===== config.mk =====
export PLATFORM = ihp-sg13g2
export DESIGN_NAME = zoom_engine_flat
export DESIGN_NICKNAME = d
export VERILOG_FILES = /design/src/rtl/zoom_pkg.sv /design/src/rtl/zoom_if.sv /design/src/rtl/zoom_addr_gen.sv /design/src/rtl/zoom_engine.sv /design/src/flat_wrapper.sv
export SDC_FILE = /design/constraint.sdc
export NUM_CORES = 1
export LEC_CHECK = 0
export BUFFER_PORTS_ARGS = -buffer_cell sg13g2_buf_2
export CORE_MARGIN = 20
export CORE_UTILIZATION = 45
export DETAILED_ROUTE_END_ITERATION = 6
export HOLD_SLACK_MARGIN = 0.03
export PLACE_DENSITY = 0.7
export SYNTH_ARGS = -nofsm -noshare
export SYNTH_HDL_FRONTEND = slang
export SYNTH_SLANG_ARGS = --single-unit

===== constraint.sdc =====
create_clock -name clk -period 2.8 [get_ports clk]
set_input_delay 0.14 -clock clk [delete_from_list [all_inputs] [get_ports clk]]
set_output_delay 0.14 -clock clk [all_outputs]
set_load 0.05 [all_outputs]

===== src/rtl/zoom_pkg.sv =====
// Shared mode codes, FSM state encoding and per-mode geometry for the zoom engine.
// Geometry helper gives reads-per-pixel (k) and destination dimensions for a mode.
package zoom_pkg;

  localparam logic [1:0] MODE_NN   = 2'b00;
  localparam logic [1:0] MODE_DEC  = 2'b01;
  localparam logic [1:0] MODE_AVG  = 2'b10;
  localparam logic [1:0] MODE_COPY = 2'b11;

  localparam logic [2:0] ST_IDLE  = 3'd0;
  localparam logic [2:0] ST_ISSUE = 3'd1;
  localparam logic [2:0] ST_WAIT  = 3'd2;
  localparam logic [2:0] ST_WRITE = 3'd3;
  localparam logic [2:0] ST_FIN   = 3'd4;

  typedef struct packed {
    logic [2:0] k;
    logic [9:0] w;
    logic [9:0] h;
  } dims_t;

  function automatic dims_t mode_dims(input logic [1:0] mode, input int src_w, input int src_h);
    dims_t d;
    d.k = 3'd1;
    d.w = 10'(src_w);
    d.h = 10'(src_h);
    case (mode)
      MODE_NN: begin
        d.w = 10'(2 * src_w);
        d.h = 10'(2 * src_h);
      end
      MODE_DEC: begin
        d.w = 10'(src_w / 2);
        d.h = 10'(src_h / 2);
      end
      MODE_AVG: begin
        d.k = 3'd4;
        d.w = 10'(src_w / 2);
        d.h = 10'(src_h / 2);
      end
      default: ;
    endcase
    return d;
  endfunction

endpackage


===== src/rtl/zoom_if.sv =====
// Control handshake plus source-read and destination-write buses of the zoom engine.
// master = engine side, slave = controller / memories side.
interface zoom_if #(
  parameter int PIX_W  = 8,
  parameter int SRC_AW = 15,
  parameter int DST_AW = 17
);
  logic              start;
  logic [1:0]        mode;
  logic              busy;
  logic              done;
  logic [9:0]        dst_width;
  logic [SRC_AW-1:0] src_addr;
  logic [PIX_W-1:0]  src_data;
  logic [DST_AW-1:0] dst_addr;
  logic [PIX_W-1:0]  dst_data;
  logic              dst_wren;

  modport master (
    input  start, mode, src_data,
    output busy, done, dst_width, src_addr, dst_addr, dst_data, dst_wren
  );

  modport slave (
    output start, mode, src_data,
    input  busy, done, dst_width, src_addr, dst_addr, dst_data, dst_wren
  );
endinterface


===== src/rtl/zoom_addr_gen.sv =====
// Combinational address mapping: destination (dx,dy) plus read index to source address,
// and (dx,dy) to row-major destination address. Zero latency, no flow control.
module zoom_addr_gen
  import zoom_pkg::*;
#(
  parameter int SRC_W  = 160,
  parameter int SRC_AW = 15,
  parameter int DST_AW = 17
) (
  input  logic [9:0]        dx,
  input  logic [9:0]        dy,
  input  logic [1:0]        mode,
  input  logic [1:0]        rd_idx,
  input  logic [9:0]        dst_width,
  output logic [SRC_AW-1:0] src_addr,
  output logic [DST_AW-1:0] dst_addr
);

  logic [9:0] sx;
  logic [9:0] sy;

  always_comb begin
    sx = dx;
    sy = dy;
    case (mode)
      MODE_NN: begin
        sx = {1'b0, dx[9:1]};
        sy = {1'b0, dy[9:1]};
      end
      MODE_DEC: begin
        sx = {dx[8:0], 1'b0};
        sy = {dy[8:0], 1'b0};
      end
      // 2x2 block: rd_idx bit 0 selects column, bit 1 selects row
      MODE_AVG: begin
        sx = {dx[8:0], rd_idx[0]};
        sy = {dy[8:0], rd_idx[1]};
      end
      default: ;
    endcase
    src_addr = SRC_AW'(sy) * SRC_AW'(SRC_W) + SRC_AW'(sx);
    dst_addr = DST_AW'(dy) * DST_AW'(dst_width) + DST_AW'(dx);
  end

endmodule


===== src/rtl/zoom_engine.sv =====
// Rescaling frame engine: k reads, RD_LAT wait, one write per destination pixel
// (k+RD_LAT+1 cycles/pixel, reads not overlapped); START accepted only in IDLE.
module zoom_engine
  import zoom_pkg::*;
#(
  parameter int SRC_W  = 160,
  parameter int SRC_H  = 120,
  parameter int PIX_W  = 8,
  parameter int SRC_AW = 15,
  parameter int DST_AW = 17,
  parameter int RD_LAT = 1
) (
  input  logic   clk,
  input  logic   reset,
  zoom_if.master bus
);

  localparam int WCW = (RD_LAT > 1) ? $clog2(RD_LAT) : 1;

  if ((SRC_W % 2) != 0 || (SRC_H % 2) != 0) begin : g_bad_dims
    $error("zoom_engine: SRC_W and SRC_H must be even");
  end
  if ((longint'(1) << SRC_AW) < longint'(SRC_W) * longint'(SRC_H)) begin : g_bad_src_aw
    $error("zoom_engine: SRC_AW too small");
  end
  if ((longint'(1) << DST_AW) < 4 * longint'(SRC_W) * longint'(SRC_H)) begin : g_bad_dst_aw
    $error("zoom_engine: DST_AW too small");
  end
  if (RD_LAT < 1) begin : g_bad_lat
    $error("zoom_engine: RD_LAT must be >= 1");
  end

  logic [2:0]        state;
  logic [1:0]        mode_q;
  logic [9:0]        dst_w;
  logic [9:0]        dst_h;
  logic [2:0]        k_q;
  logic [9:0]        dx;
  logic [9:0]        dy;
  logic [1:0]        rd_idx;
  logic [WCW-1:0]    wait_cnt;
  logic [RD_LAT-1:0] vld;
  logic [PIX_W+1:0]  acc;
  logic [PIX_W+1:0]  acc_sum;
  logic [PIX_W-1:0]  result;
  logic [SRC_AW-1:0] gen_src;
  logic [SRC_AW-1:0] src_q;
  logic [DST_AW-1:0] gen_dst;
  logic [DST_AW-1:0] dst_addr_q;
  logic [PIX_W-1:0]  dst_data_q;
  logic              wren_q;
  logic              issue;
  logic              last_rd;
  logic              last_wait;
  dims_t             dims;

  zoom_addr_gen #(.SRC_W(SRC_W), .SRC_AW(SRC_AW), .DST_AW(DST_AW)) u_addr_gen (
    .dx        (dx),
    .dy        (dy),
    .mode      (mode_q),
    .rd_idx    (rd_idx),
    .dst_width (dst_w),
    .src_addr  (gen_src),
    .dst_addr  (gen_dst)
  );

  assign dims      = mode_dims(bus.mode, SRC_W, SRC_H);
  assign issue     = (state == ST_ISSUE);
  assign last_rd   = ({1'b0, rd_idx} == (k_q - 3'd1));
  assign last_wait = (state == ST_WAIT) && (wait_cnt == WCW'(RD_LAT - 1));
  // Sum includes the sample arriving this cycle so WRITE sees the complete block
  assign acc_sum   = acc + (vld[RD_LAT-1] ? {2'b00, bus.src_data} : '0);
  assign result    = (mode_q == MODE_AVG) ? acc_sum[PIX_W+1:2] : acc_sum[PIX_W-1:0];

  always_ff @(posedge clk) begin
    if (reset) begin
      state      <= ST_IDLE;
      mode_q     <= '0;
      dst_w      <= '0;
      dst_h      <= '0;
      k_q        <= '0;
      dx         <= '0;
      dy         <= '0;
      rd_idx     <= '0;
      wait_cnt   <= '0;
      vld        <= '0;
      acc        <= '0;
      src_q      <= '0;
      dst_addr_q <= '0;
      dst_data_q <= '0;
      wren_q     <= 1'b0;
    end else begin
      vld    <= (vld << 1) | RD_LAT'(issue);
      acc    <= acc_sum;
      wren_q <= 1'b0;
      if (issue) src_q <= gen_src;
      case (state)
        ST_IDLE: begin
          if (bus.start) begin
            mode_q <= bus.mode;
            dst_w  <= dims.w;
            dst_h  <= dims.h;
            k_q    <= dims.k;
            dx     <= '0;
            dy     <= '0;
            rd_idx <= '0;
            acc    <= '0;
            state  <= ST_ISSUE;
          end
        end
        ST_ISSUE: begin
          rd_idx <= rd_idx + 2'd1;
          if (last_rd) begin
            rd_idx   <= '0;
            wait_cnt <= '0;
            state    <= ST_WAIT;
          end
        end
        ST_WAIT: begin
          wait_cnt <= wait_cnt + 1'b1;
          if (last_wait) begin
            wren_q     <= 1'b1;
            dst_addr_q <= gen_dst;
            dst_data_q <= result;
            state      <= ST_WRITE;
          end
        end
        ST_WRITE: begin
          acc <= '0;
          if (dx == dst_w - 10'd1) begin
            dx <= '0;
            if (dy == dst_h - 10'd1) begin
              state <= ST_FIN;
            end else begin
              dy    <= dy + 10'd1;
              state <= ST_ISSUE;
            end
          end else begin
            dx    <= dx + 10'd1;
            state <= ST_ISSUE;
          end
        end
        ST_FIN:  state <= ST_IDLE;
        default: state <= ST_IDLE;
      endcase
    end
  end

  assign bus.busy      = (state == ST_ISSUE) || (state == ST_WAIT) || (state == ST_WRITE);
  assign bus.done      = (state == ST_FIN);
  assign bus.dst_width = dst_w;
  assign bus.src_addr  = issue ? gen_src : src_q;
  assign bus.dst_addr  = dst_addr_q;
  assign bus.dst_data  = dst_data_q;
  assign bus.dst_wren  = wren_q;

endmodule

===== src/flat_wrapper.sv =====
// flat-port wrapper written by rule: the top's interface ports become plain ports
module zoom_engine_flat import zoom_pkg::*;
#(
  parameter int SRC_W  = 160,
  parameter int SRC_H  = 120,
  parameter int PIX_W  = 8,
  parameter int SRC_AW = 15,
  parameter int DST_AW = 17,
  parameter int RD_LAT = 1
)
  (clk, reset, bus_start, bus_mode, bus_src_data, bus_busy, bus_done, bus_dst_width, bus_src_addr, bus_dst_addr, bus_dst_data, bus_dst_wren);
  zoom_if #(.PIX_W(PIX_W), .SRC_AW(SRC_AW), .DST_AW(DST_AW)) bus_i ();
  input  logic clk;
  input  logic reset;
  input wire logic [$bits(bus_i.start)-1:0] bus_start;
  input wire logic [$bits(bus_i.mode)-1:0] bus_mode;
  input wire logic [$bits(bus_i.src_data)-1:0] bus_src_data;
  output wire logic [$bits(bus_i.busy)-1:0] bus_busy;
  output wire logic [$bits(bus_i.done)-1:0] bus_done;
  output wire logic [$bits(bus_i.dst_width)-1:0] bus_dst_width;
  output wire logic [$bits(bus_i.src_addr)-1:0] bus_src_addr;
  output wire logic [$bits(bus_i.dst_addr)-1:0] bus_dst_addr;
  output wire logic [$bits(bus_i.dst_data)-1:0] bus_dst_data;
  output wire logic [$bits(bus_i.dst_wren)-1:0] bus_dst_wren;
  assign bus_i.start = bus_start;
  assign bus_i.mode = bus_mode;
  assign bus_i.src_data = bus_src_data;
  assign bus_busy = bus_i.busy;
  assign bus_done = bus_i.done;
  assign bus_dst_width = bus_i.dst_width;
  assign bus_src_addr = bus_i.src_addr;
  assign bus_dst_addr = bus_i.dst_addr;
  assign bus_dst_data = bus_i.dst_data;
  assign bus_dst_wren = bus_i.dst_wren;
  zoom_engine #(.SRC_W(SRC_W), .SRC_H(SRC_H), .PIX_W(PIX_W), .SRC_AW(SRC_AW), .DST_AW(DST_AW), .RD_LAT(RD_LAT)) u_core (.clk(clk), .reset(reset), .bus(bus_i));
endmodule

; Yosys cells after proc, flatten, opt, wreduce, memory -nomap -nowiden
; Cells that the tools add are included.
[word_totals]
register_bits = 103
input_bits = 13
word_cells = 90
[classes]
addsub = 10
mul = 2
eq_ne = 16
mux = 27
n_bitwise = 2
n_reduce_logical = 18
[ops]
columns = operator, count
row1 = one-hot mux 10 bit (2 select lines), 3
row2 = one-hot mux 10 bit (3 select lines), 2
row3 = 2-to-1 mux 10 bit, 5
row4 = one-hot mux 19 bit (2 select lines), 1
row5 = "adder 10 x 1 -> 10 bit, second input constant", 2
row6 = equality test 10 bit, 2
row7 = "subtractor 10 x 1 -> 10 bit, second input constant", 2
row8 = 2-to-1 mux 3 bit, 6
row9 = adder 17 x 10 -> 17 bit, 1
row10 = multiplier 10 x 10 -> 17 bit, 1
row11 = 2-to-1 mux 8 bit, 2
row12 = adder 15 x 10 -> 15 bit, 1
row13 = 2-to-1 mux 15 bit, 1
row14 = one-hot mux 3 bit (4 select lines), 1
row15 = adder 10 bit, 1
row16 = "multiplier 10 x 3 -> 10 bit, second input constant", 1
row17 = AND reduction 2 bit, 5
row18 = "equality test 3 x 2 -> 1 bit, second input constant", 2
row19 = "!= test 2 bit, second input constant", 3
row20 = nonzero test 2 bit, 3
row21 = "equality test 2 x 1 -> 1 bit, second input constant", 2
row22 = "equality test 2 bit, second input constant", 2
row23 = logical NOT 2 bit, 2
row24 = 2-to-1 mux 2 bit, 2
row25 = other kinds (17), 22

; Depth between registers and ports, before layout
; Gate-level depths: netlist of the first run.
[depth]
word_depth = 5
ltp_mapped = 17

; Cells and area by module
; A second synthesis of the first run with hierarchy kept.
[unflattened]
cells_unflattened = 1585
area_unflattened_um2 = 19191.1
[by_module_without_submodules]
columns = module, instances, cells_per_inst, area_per_inst_um2
row1 = zoom_addr_gen, 1, 990, 9959.6
row2 = zoom_engine, 1, 595, 9231.5

; Least setup slack after synthesis of the first run
; OpenSTA, ideal clock, no wires.
[synth_path]
path_type = reg2reg
start = register u_core.dst_w[7], in the netlist u_core.bus.dst_width[7]
end = register u_core.dst_addr_q[14], in the netlist u_core.bus.dst_addr[14]
setup_time_ps = 121
t_arrival_ps = 2334
t_required_ps = 2679
setup_slack_ps = 345
path_stages_with_launch = 17
cell_sequence = dfrbpq_1 > buf_16 > and2_2 > buf_8 > xor2_1 > nand2b_1 > mux2_2 > and4_1 > or4_1 > a221oi_1 > a21o_1 > a22oi_1 > buf_4 > o21ai_1 > buf_2 > and4_1 > nor3_2
[synth_between]
elab_chain_len = 2
[synth_lines]
columns = item, line
row1 = start: declaration, zoom_engine.sv:35  ; logic [9:0] dst_w;
row2 = start signal: assignment, zoom_engine.sv:101  ; dst_w <= dims.w;
row3 = multiplier 10 x 10 -> 17 bit, zoom_addr_gen.sv:42  ; dst_addr = DST_AW'(dy) * DST_AW'(dst_width) + DST_AW'(dx);
row4 = adder 17 x 10 -> 17 bit, zoom_addr_gen.sv:42
row5 = end signal: assignment, zoom_engine.sv:123  ; dst_addr_q <= gen_dst;
row6 = end: declaration, zoom_engine.sv:49  ; logic [DST_AW-1:0] dst_addr_q;
; No other way between the ends.
; A chain may end at the register's enable or synchronous reset.

; Worst setup path in the final report of the first run
[layout_path]
start = register u_core.dy[2]
end = output bus_src_addr[14]
[layout_between]
elab_chain_len = 4
[layout_lines]
columns = item, line
row1 = start: declaration, zoom_engine.sv:39  ; logic [9:0] dy;
row2 = start signal: assignment, zoom_engine.sv:135  ; dy <= dy + 10'd1;
row3 = one-hot mux 10 bit (3 select lines), zoom_addr_gen.sv:25  ; case (mode)
row4 = multiplier 10 x 3 -> 10 bit, zoom_addr_gen.sv:41  ; src_addr = SRC_AW'(sy) * SRC_AW'(SRC_W) + SRC_AW'(sx);
row5 = adder 15 x 10 -> 15 bit, zoom_addr_gen.sv:41
row6 = 2-to-1 mux 15 bit, zoom_engine.sv:152  ; assign bus.src_addr = issue ? gen_src : src_q;
row7 = end: declaration, flat_wrapper.sv:21  ; output wire logic [$bits(bus_i.src_addr)-1:0] bus_src_addr;
; No other way between the ends.

==> results of run 1 <==
## final timing paths
check / from / slack, ns / cells after the start / to
worst min register to register: u_core.bus.dst_data[4] / 0.30 / 2 / u_core.bus.dst_data[4]
worst min-delay path: bus_mode[1] / 0.05 / 2 / u_core.k_q[0]
worst max register to register: u_core.bus.dst_width[6] / 0.24 / 15 / u_core.bus.dst_addr[13]
worst max-delay path: u_core.dy[2] / 0.16 / 14 / bus_src_addr[14]
## final cells by class
cell class,count,share of cell area (%)
Multi-Input combinational cell,946,56.2
Timing Repair Buffer,183,8.89
Sequential cell,89,25.3
Inverter,34,1.08
Tie cell,94,3.96
Clock inverter,7,0.221
Clock buffer,17,4.35
## critical path: cells and delay by family (launching register included)
kind / cells / cell delay [ns]
multiplexers: 2 / 0.28
XOR/XNOR: 4 / 0.61
flip-flops: 1 / 0.24
buffers and inverters: 3 / 0.39
AO/OA/AOI/OAI: 3 / 0.46
AND/OR/NAND/NOR: 2 / 0.22
## flip-flops by register name (all words and copies together) (netlist names)
name and count:
u_core.dx 10, u_core.k_q 2, u_core.vld 1, u_core.src_q 15, u_core.state 3, u_core.dy 10, u_core.bus.dst_addr 17, u_core.bus.dst_width 3
u_core.bus.dst_wren 1, u_core.mode_q 2, u_core.rd_idx 2, u_core.bus.dst_data 8, u_core.wait_cnt 1, u_core.dst_h 4, u_core.acc 10
## power by group
group	switching, mW	internal [mW]
clock network	0.419	0.862
logic	0.441	0.229
registers	0.0425	1.83
total	0.903	2.92
## cell families (layout without fill, tap and decap cells)
family	after synthesis	in the layout	synth area share, %
muxes	44	44	5.24
other	2	94	0.0949
xor gates and xnor gates	127	127	12.1
AOI/OAI and AO/OA	245	245	15.8
and+or+nand+nor	530	530	29.9
buffers and inverters	154	241	8.46
DFF	89	89	28.5
## through the flow
stage                     cell area (sq um)  cells  worst slack, ns  utilization (%)  setup TNS, ns
after global placement                16200   1334            0.262             48.7              0
final                                 17200   1370            0.156             51.7              0
after detailed placement              16200   1334            0.151             48.7              0
after global routing                  17200   1370          -0.0193             51.7        -0.0193
after CTS                             17100   1359           0.0261             51.1              0
after floorplan                       16000   1283            0.345                -              0
## per-layer routing
layer | track usage (%) | vias to the layer above | routed length, microns
Metal1 | - | 4326 | -
Metal2 | 20.9 | 3652 | 16300
Metal3 | 12.0 | 269 | 13000
Metal4 | 0.269 | 0 | 1500
Metal5 | 0 | - | 0
## timing repair
item                                   in CTS  in global routing
setup buffers                               0                 11
pin swaps                                   0                 11
setup endpoints to repair                   1                  6
hold buffers                                1                  0
resized for setup                           5                 24
endpoints found under the hold margin       1                  0
## cell usage in the layout, fill, tap and decap left out, drive strengths merged
cell and instances:
a21o 17, a21oi 88, a221oi 16, a22oi 25, and2 47, and3 10
and4 8, buf 199, dfrbpq 89, dlygate4sd3 1, inv 41, mux2 44
nand2 147, nand2b 22, nand3 40, nand3b 11, nand4 17, nor2 127
nor2b 22, nor3 41, nor4 11, o21ai 99, or2 15, or3 10
or4 2, tiehi 89, tielo 5, xnor2 90, xor2 37
==> results.json, run 1 <==
{
  "status": "finished with violations",
  "violations": "max-fanout violations",
  "crit_path_max_fanout": 8,
  "synth_area_leader_cell": "dfrbpq_1",
  "num_vias": 8247,
  "die_w_microns": 224,
  "track_usage_pct": 8.03,
  "grt_pass1_wl_mm": 48.8,
  "crit_path_max_incr_delay_ns": 0.24,
  "die_h_microns": 224,
  "power_mw": 3.83,
  "floorplan.rows": 48,
  "via_per_inst": 6.02,
  "fin_skew_ns": 0.00923,
  "coreArea_sq_mm": 0.0334,
  "drv_fanout": 1,
  "critPathSlowestCell": "dfrbpq_2",
  "syn_to_final_growth_pct": 12.7,
  "numCtsBuffers": 17,
  "setup.worst_path.class": "register to output port",
  "clkLatencyLatePin_ns": 0.30,
  "synthCells": 1191,
  "crit_top_cell": "xnor2_1",
  "powerDensity_mw_per_mm2": 222,
  "synth_common_cells": "143 x nand2_1, 127 x nor2_1, 99 x o21ai_1, 90 x xnor2_1, 89 x dfrbpq_1",
  "clock-sinks": 89,
  "period_minus_slack_ns": 2.64,
  "startpoint_type": "register",
  "drt_wl_total_mm": 30.7,
  "cts_root_buf": "buf_8",
  "design.portCount": 66,
  "hold_viol": 0,
  "insertedDiodeCount": 0,
  "drt-wirelength-per-cell_microns": 22.4,
  "nets": 1378,
  "synth-seq-area-share_pct": 28.5,
  "first_pass_iters": 5,
  "synth_area_sq_mm": 0.0153,
  "cts_tree": "done",
  "p_leak_nw": 1080,
  "required_ns": 2.66,
  "yosysUniqueCellTypes": 36,
  "htreeDepth": 4,
  "worst_hold_slack_ns": 0.0496,
  "tightest_slew_ns": 0.647,
  "first_iter_violations": 345,
  "ys_warn_count": 1,
  "fillers": 2008,
  "seqCellArea_sq_mm": 0.00437,
  "hpwl_mm": 24.5,
  "synth_area_per_cell_sq_um": 12.8,
  "worstSetupEndpointType": "output port",
  "drtAntennaViolNets": 0,
  "slew_violations": 0,
  "ys.flop_type": "dfrbpq_1",
  "maxCapViolations": 0,
  "gp_congestion": 0.507,
  "drive_gt1_share_pct": 8.98,
  "ir_drop_mv": 8.09,
  "port_buffers": 60,
  "path_clk_slew_ns": 0.03,
  "synth.ff_latch_count": 89,
  "slew_headroom_pct": 74.2,
  "antenna_found_initial": 0,
  "grt_start_max_net_pins": 17,
  "synth_area_leaders": "dfrbpq_1 29%, xnor2_1 8.5%, nand2_1 6.8%, nor2_1 6.0%, o21ai_1 5.9%",
  "setup_viol": 0,
  "yosys.area.top_type_share_pct": 28.5,
  "critPathArrivalTime_ns": 2.50,
  "yosysMostFrequentCell": "nand2_1",
  "drcViolationCount": 0,
  "period_share_pct": 94.4,
  "multi_input_area_sq_mm": 0.00968,
  "fmax_mhz": 378,
  "grt_pass1_vias": 7817,
  "grt-ovfl-total": 0,
  "cp_cell_sequence": "buf_2 > mux2_1 > mux2_1 > buf_2 > xor2_1 > xnor2_1 > nand2_2 > a221oi_1 > o21ai_1 > nor3_2 > xnor2_1 > xnor2_1 > a21oi_2 > buf_8",
  "start_util_pct": 45.9,
  "dieArea_sq_mm": 0.0503,
  "hp-class": "input port to register",
  "clk_path_buf_depth": 2,
  "nWellTaps": 0
}
Note: power is estimated with default switching activity, not from simulation.
==> inputs of run 2 (changes only) <==
--- a/config.mk
+++ b/config.mk
@@ -11,6 +11,7 @@
 export DETAILED_ROUTE_END_ITERATION = 6
 export HOLD_SLACK_MARGIN = 0.03
 export PLACE_DENSITY = 0.7
+export RECOVER_POWER = 25
 export SYNTH_ARGS = -nofsm -noshare
 export SYNTH_HDL_FRONTEND = slang
 export SYNTH_SLANG_ARGS = --single-unit
==> run 2 against run 1 <==
Effect of this change: non-clock buffer count unchanged; critical path depth unchanged; via count about the same; clock skew about the same; critical endpoint unchanged; the run still ends with max-fanout violations unresolved.
==> results.json, run 2 (same netlist as run 1, synthesis figures left out) <==
{
  "drv_fanout": 1,
  "holdPathStages": 2,
  "nets": 1378,
  "grt_start_max_net_pins": 17,
  "start_util_pct": 45.9,
  "first_iter_violations": 398,
  "hold_viol": 0,
  "period_minus_slack_ns": 2.63,
  "slew_headroom_pct": 75.8,
  "gp_congestion": 0.507,
  "hpwl_mm": 24.5,
  "clk_path_buf_depth": 2,
  "final_cell_mix": "140 x nand2_1, 134 x buf_1, 126 x nor2_1, 99 x o21ai_1, 90 x xnor2_1",
  "die_w_microns": 224,
  "setup_viol": 0,
  "syn_to_final_growth_pct": 12.3,
  "grt-ovfl-total": 0,
  "fin_skew_ns": 0.00920,
  "numCtsBuffers": 17,
  "grt_pass1_vias": 7817,
  "drt_wl_total_mm": 30.7,
  "floorplan.rows": 48,
  "fillers": 2014,
  "die_h_microns": 224,
  "grt_pass1_wl_mm": 48.8,
  "antenna_found_initial": 0,
  "num_vias": 8243,
  "coreArea_sq_mm": 0.0334,
  "nWellTaps": 0,
  "period_share_pct": 93.9,
  "p_leak_nw": 1080,
  "required_ns": 2.66,
  "first_pass_iters": 5,
  "path_clk_slew_ns": 0.03,
  "tightest_slew_ns": 0.608,
  "port_buffers": 60,
  "critPathArrivalTime_ns": 2.49,
  "fin_cells": 1370,
  "final_area_sq_mm": 0.0172,
  "htreeDepth": 4,
  "setup.worst_path.class": "register to output port",
  "maxCapViolations": 0,
  "via_per_inst": 6.02,
  "dieArea_sq_mm": 0.0503,
  "hp-class": "input port to register",
  "cts_tree": "done",
  "design.portCount": 66,
  "insertedDiodeCount": 0,
  "final_common_cell": "nand2_1",
  "reg2reg_slack_ns": 0.24,
  "fmax_mhz": 380,
  "ir_drop_mv": 8.11,
  "track_usage_pct": 8.03,
  "violations": "max-fanout violations",
  "drive_gt1_share_pct": 6.72,
  "dp_cells": 1334,
  "powerDensity_mw_per_mm2": 222,
  "worstSetupEndpointType": "output port",
  "drtAntennaViolNets": 0,
  "clock-sinks": 89,
  "drcViolationCount": 0,
  "drt-wirelength-per-cell_microns": 22.4,
  "post_dp_cell_area_sq_mm": 0.0162,
  "startpoint_type": "register",
  "status": "finished with violations",
  "worst-r2r-cell-count": 15,
  "largest_reg_flops": 17,
  "cts_root_buf": "buf_8",
  "crit_path_max_fanout": 8,
  "slew_violations": 0,
  "clkLatencyLatePin_ns": 0.30
}
==> run 2: cell count changes in the layout (fill, tap and decap cells not counted) <==
cell,before,now
buf_1,103,134
buf_2,73,42
==> run 2: what timing repair did <==
item,4_1_cts,5_1_grt
hold buffers,1,0
setup buffers,0,11
gates resized for setup,5,24
endpoints found under the hold margin,1,0
setup endpoints to repair,1,6
pin swaps,0,11
==> run 2: worst paths after layout <==
kind / from / endpoint
worst min register to register: u_core.bus.dst_data[4] / u_core.bus.dst_data[4]
worst max-delay path: u_core.dy[2] / bus_src_addr[14]
worst min-delay path: bus_mode[1] / u_core.k_q[0]
worst max register to register: u_core.bus.dst_width[6] / u_core.bus.dst_addr[13]
==> run 2: power breakdown <==
group          total [mW]  internal (mW)  switching [mW]
Clock                1.28          0.862           0.418
Combinational       0.661          0.221           0.441
Sequential           1.87           1.83          0.0422
==> run 2: layout make-up <==
type                            count  area [sq um]  share of cell area, %
Clock buffer                       17           749                   4.36
Clock inverter                      7          38.1                  0.222
Inverter                           34           187                   1.09
Multi-Input combinational cell    946          9680                   56.3
Sequential cell                    89          4370                   25.4
Tie cell                           94           682                   3.97
Timing Repair Buffer              183          1480                   8.59
==> run 2: routing by layer <==
| layer | track usage (%) | wire (microns) | up-vias |
|---|---|---|---|
| Metal1 | - | - | 4328 |
| Metal2 | 20.9 | 16100 | 3642 |
| Metal3 | 12.0 | 13000 | 273 |
| Metal4 | 0.269 | 1640 | 0 |
| Metal5 | 0 | 0 | - |
==> run 2: worst max-delay path: stages (launching register included) <==
cell	delay, ns
dfrbpq_2	0.24
buf_2	0.14
mux2_1	0.12
mux2_1	0.16
buf_2	0.14
xor2_1	0.13
xnor2_1	0.20
nand2_2	0.09
a221oi_1	0.19
o21ai_1	0.16
nor3_2	0.13
xnor2_1	0.12
xnor2_1	0.16
a21oi_2	0.10
buf_8	0.11
==> run 2: stage by stage <==
stage	utilization [%]	setup slack (ns)	hold slack (ns)	total power [mW]	TNS, ns
after floorplan	-	0.345	0.246	2.38	0
after global placement	48.7	0.262	0.281	2.53	0
after detailed placement	48.7	0.151	0.287	2.54	0
after CTS	51.1	0.0261	0.0436	3.83	0
after global routing	51.5	-0.0193	0.0491	3.97	-0.0193
final	51.5	0.170	0.0508	3.82	0
==> inputs of run 3 (changes only) <==
--- a/config.mk
+++ b/config.mk
@@ -12,6 +12,8 @@
 export HOLD_SLACK_MARGIN = 0.03
 export PLACE_DENSITY = 0.7
 export RECOVER_POWER = 25
+export SKIP_LAST_GASP = 1
 export SYNTH_ARGS = -nofsm -noshare
 export SYNTH_HDL_FRONTEND = slang
+export SYNTH_HIERARCHICAL = 1
 export SYNTH_SLANG_ARGS = --single-unit
==> run 3 against run 2 <==
Effect of this change: the flow finishes with violations (max-fanout violations, negative setup slack); highest routed layer is now Metal5; count of clock-buffer cells in the layout grew 8; cell count grew 37%; register-to-register slack lost 0.28 ns; flip-flop and latch count is the same; clock skew shrank 0.0041 ns; wire length grew 30%; non-clock buffer count grew 108; total power grew 20%.
==> results.json, run 3 <==
{
  "drcViolationCount": 0,
  "cts_root_buf": "buf_8",
  "htreeDepth": 4,
  "via_per_inst": 5.93,
  "grt_pass1_vias": 10509,
  "setup.worst_path.class": "register to register",
  "setup_slack_ns": -0.0422,
  "ir_drop_mv": 8.49,
  "gp_congestion": 0.489,
  "crit_path_max_fanout": 6,
  "design.portCount": 66,
  "drtAntennaViolNets": 0,
  "fillers": 2463,
  "drive_gt1_share_pct": 7.52,
  "hp-class": "input port to register",
  "fin_skew_ns": 0.00509,
  "grt_start_max_net_pins": 35,
  "path_clk_slew_ns": 0.03,
  "synth.ff_latch_count": 89,
  "setup_viol": 2,
  "largest_reg_flops": 17,
  "start_util_pct": 46.5,
  "final_common_cell": "buf_1",
  "rsz0062_at_grt": "yes",
  "power_mw": 4.58,
  "required_ns": 2.99,
  "yosys.area.top_type_share_pct": 22.7,
  "first_pass_iters": 5,
  "status": "finished with violations",
  "grt-ovfl-total": 0,
  "ys.flop_type": "dfrbpq_1",
  "first_iter_violations": 756,
  "cts_tree": "done",
  "die_w_microns": 247,
  "grt_pass1_wl_mm": 62.5,
  "slew_violations": 0,
  "powerDensity_mw_per_mm2": 208,
  "synth_common_cells": "225 x nand2_1, 158 x nor2_1, 148 x xnor2_1, 140 x o21ai_1, 112 x a21oi_1",
  "dieArea_sq_mm": 0.0608,
  "nets": 1875,
  "nWellTaps": 0,
  "hold_viol": 0,
  "drt_wl_total_mm": 39.8,
  "synth_area_leader_cell": "dfrbpq_1",
  "slew_headroom_pct": 82.6,
  "track_usage_pct": 8.28,
  "floorplan.rows": 53,
  "numCtsBuffers": 17,
  "synth_area_per_cell_sq_um": 12.1,
  "post_dp_cell_area_sq_mm": 0.0203,
  "port_buffers": 60,
  "period_share_pct": 102,
  "critPathArrivalTime_ns": 3.03,
  "synth_area_sq_mm": 0.0192,
  "critPathSlowestCell": "dfrbpq_2",
  "crit_path_max_incr_delay_ns": 0.25,
  "insertedDiodeCount": 0,
  "final_cell_mix": "232 x buf_1, 214 x nand2_1, 149 x nor2_1, 148 x xnor2_1, 140 x o21ai_1",
  "clk_path_buf_depth": 2,
  "die_h_microns": 247,
  "synth-seq-area-share_pct": 22.7,
  "yosysUniqueCellTypes": 40,
  "synth_area_leaders": "dfrbpq_1 23%, xnor2_1 11%, nand2_1 8.5%, o21ai_1 6.6%, nor2_1 6.0%",
  "clkLatencyLatePin_ns": 0.31,
  "synthCells": 1585,
  "drt-wirelength-per-cell_microns": 21.2,
  "fmax_mhz": 352,
  "syn_to_final_growth_pct": 14.8,
  "ys_warn_count": 5,
  "maxCapViolations": 0,
  "startpoint_type": "register",
  "violations": "max-fanout violations, negative setup slack",
  "hpwl_mm": 30.9,
  "worstSetupEndpointType": "register",
  "setup-tns-final_ns": -0.0589,
  "tightest_slew_ns": 0.436,
  "clock-sinks": 89,
  "num_vias": 11114,
  "yosysMostFrequentCell": "nand2_1",
  "p_leak_nw": 1290,
  "antenna_found_initial": 0,
  "period_minus_slack_ns": 2.84,
  "drv_fanout": 1,
  "cp_cell_sequence": "nand2_2 > xnor2_1 > xnor2_1 > xor2_1 > xnor2_1 > buf_1 > mux2_2 > a22oi_1 > nand4_1 > xor2_1 > nand2_2 > o21ai_1 > a221oi_1 > buf_1 > o21ai_1 > a221oi_1 > o21ai_1 > nand4_1 > nand2_1 > a21oi_1",
  "coreArea_sq_mm": 0.0413,
  "final_area_sq_mm": 0.0220,
  "reg2reg_slack_ns": -0.04
}
-- run 3: critical path, delay by kind of cell (launching register included) --
kind | cells | cell delay [ns]
AOI/OAI and AO/OA | 7 | 0.78
xor gates and xnor gates | 5 | 0.81
buffers and inverters | 2 | 0.22
DFF | 1 | 0.25
muxes | 1 | 0.20
and+or+nand+nor | 5 | 0.47
-- run 3: path summary, 6_finish.rpt --
kind	startpoint	end	depth (start not counted)
worst max-delay path	u_core/bus.dst_width[7]	u_core/bus.dst_addr[16]	20
worst min-delay path	bus_mode[1]	u_core/dst_h[7]	4
worst max register to register	u_core/bus.dst_width[7]	u_core/bus.dst_addr[16]	20
worst min register to register	u_core/bus.dst_addr[9]	u_core/bus.dst_addr[9]	2
-- run 3: area by class of cell --
class,count,area [sq um],area share (%)
clock inverter,7,38.1,0.173
clock buffer,25,807,3.66
multi-input combinational,1310,13400,60.9
tie,105,762,3.46
sequential,89,4380,19.9
inverter,48,263,1.19
timing repair buffer,291,2370,10.7
-- run 3: routing by layer --
layer / GRT usage, % / wire (microns)
Metal3: 14.1 / 18100
Metal4: 0.0570 / 1590
Metal2: 19.6 / 20100
Metal5: 0 / 35
-- run 3: cell families (layout without fill, tap and decap cells) --
logic type / after synthesis / in the layout / synth area share [%]
AND/OR/NAND/NOR: 707 / 707 / 31.2
AO/OA/AOI/OAI: 356 / 356 / 18.7
XOR/XNOR: 213 / 213 / 16.1
flip-flops: 89 / 89 / 22.7
other: 2 / 105 / 0.0756
multiplexers: 34 / 34 / 3.21
buffers and inverters: 184 / 371 / 7.97
-- run 3: stage by stage --
stage	worst slack [ns]	hold WS [ns]	utilization (%)	cells
4_1_cts	0.00198	0.0522	51.8	1810
6_report	-0.0422	0.0676	53.4	1875
3_5_place_dp	-0.0221	0.290	49.3	1759
3_3_place_gp	0.0228	0.286	49.3	1759
5_1_grt	-0.204	0.0451	53.4	1875
2_1_floorplan	0.00676	0.275	-	1688
-- run 3: where the power goes --
| part | switching, mW | internal, mW |
|---|---|---|
| clock | 0.450 | 0.896 |
| combinational | 0.787 | 0.483 |
| sequential | 0.0833 | 1.88 |
| total | 1.32 | 3.26 |
-- run 3: what timing repair did --
item                                    4_1_cts  5_1_grt
resized for setup                            19       60
setup buffers                                19       66
hold buffers                                  0        0
endpoints found under the setup margin        4        8
pin swaps                                    15       86
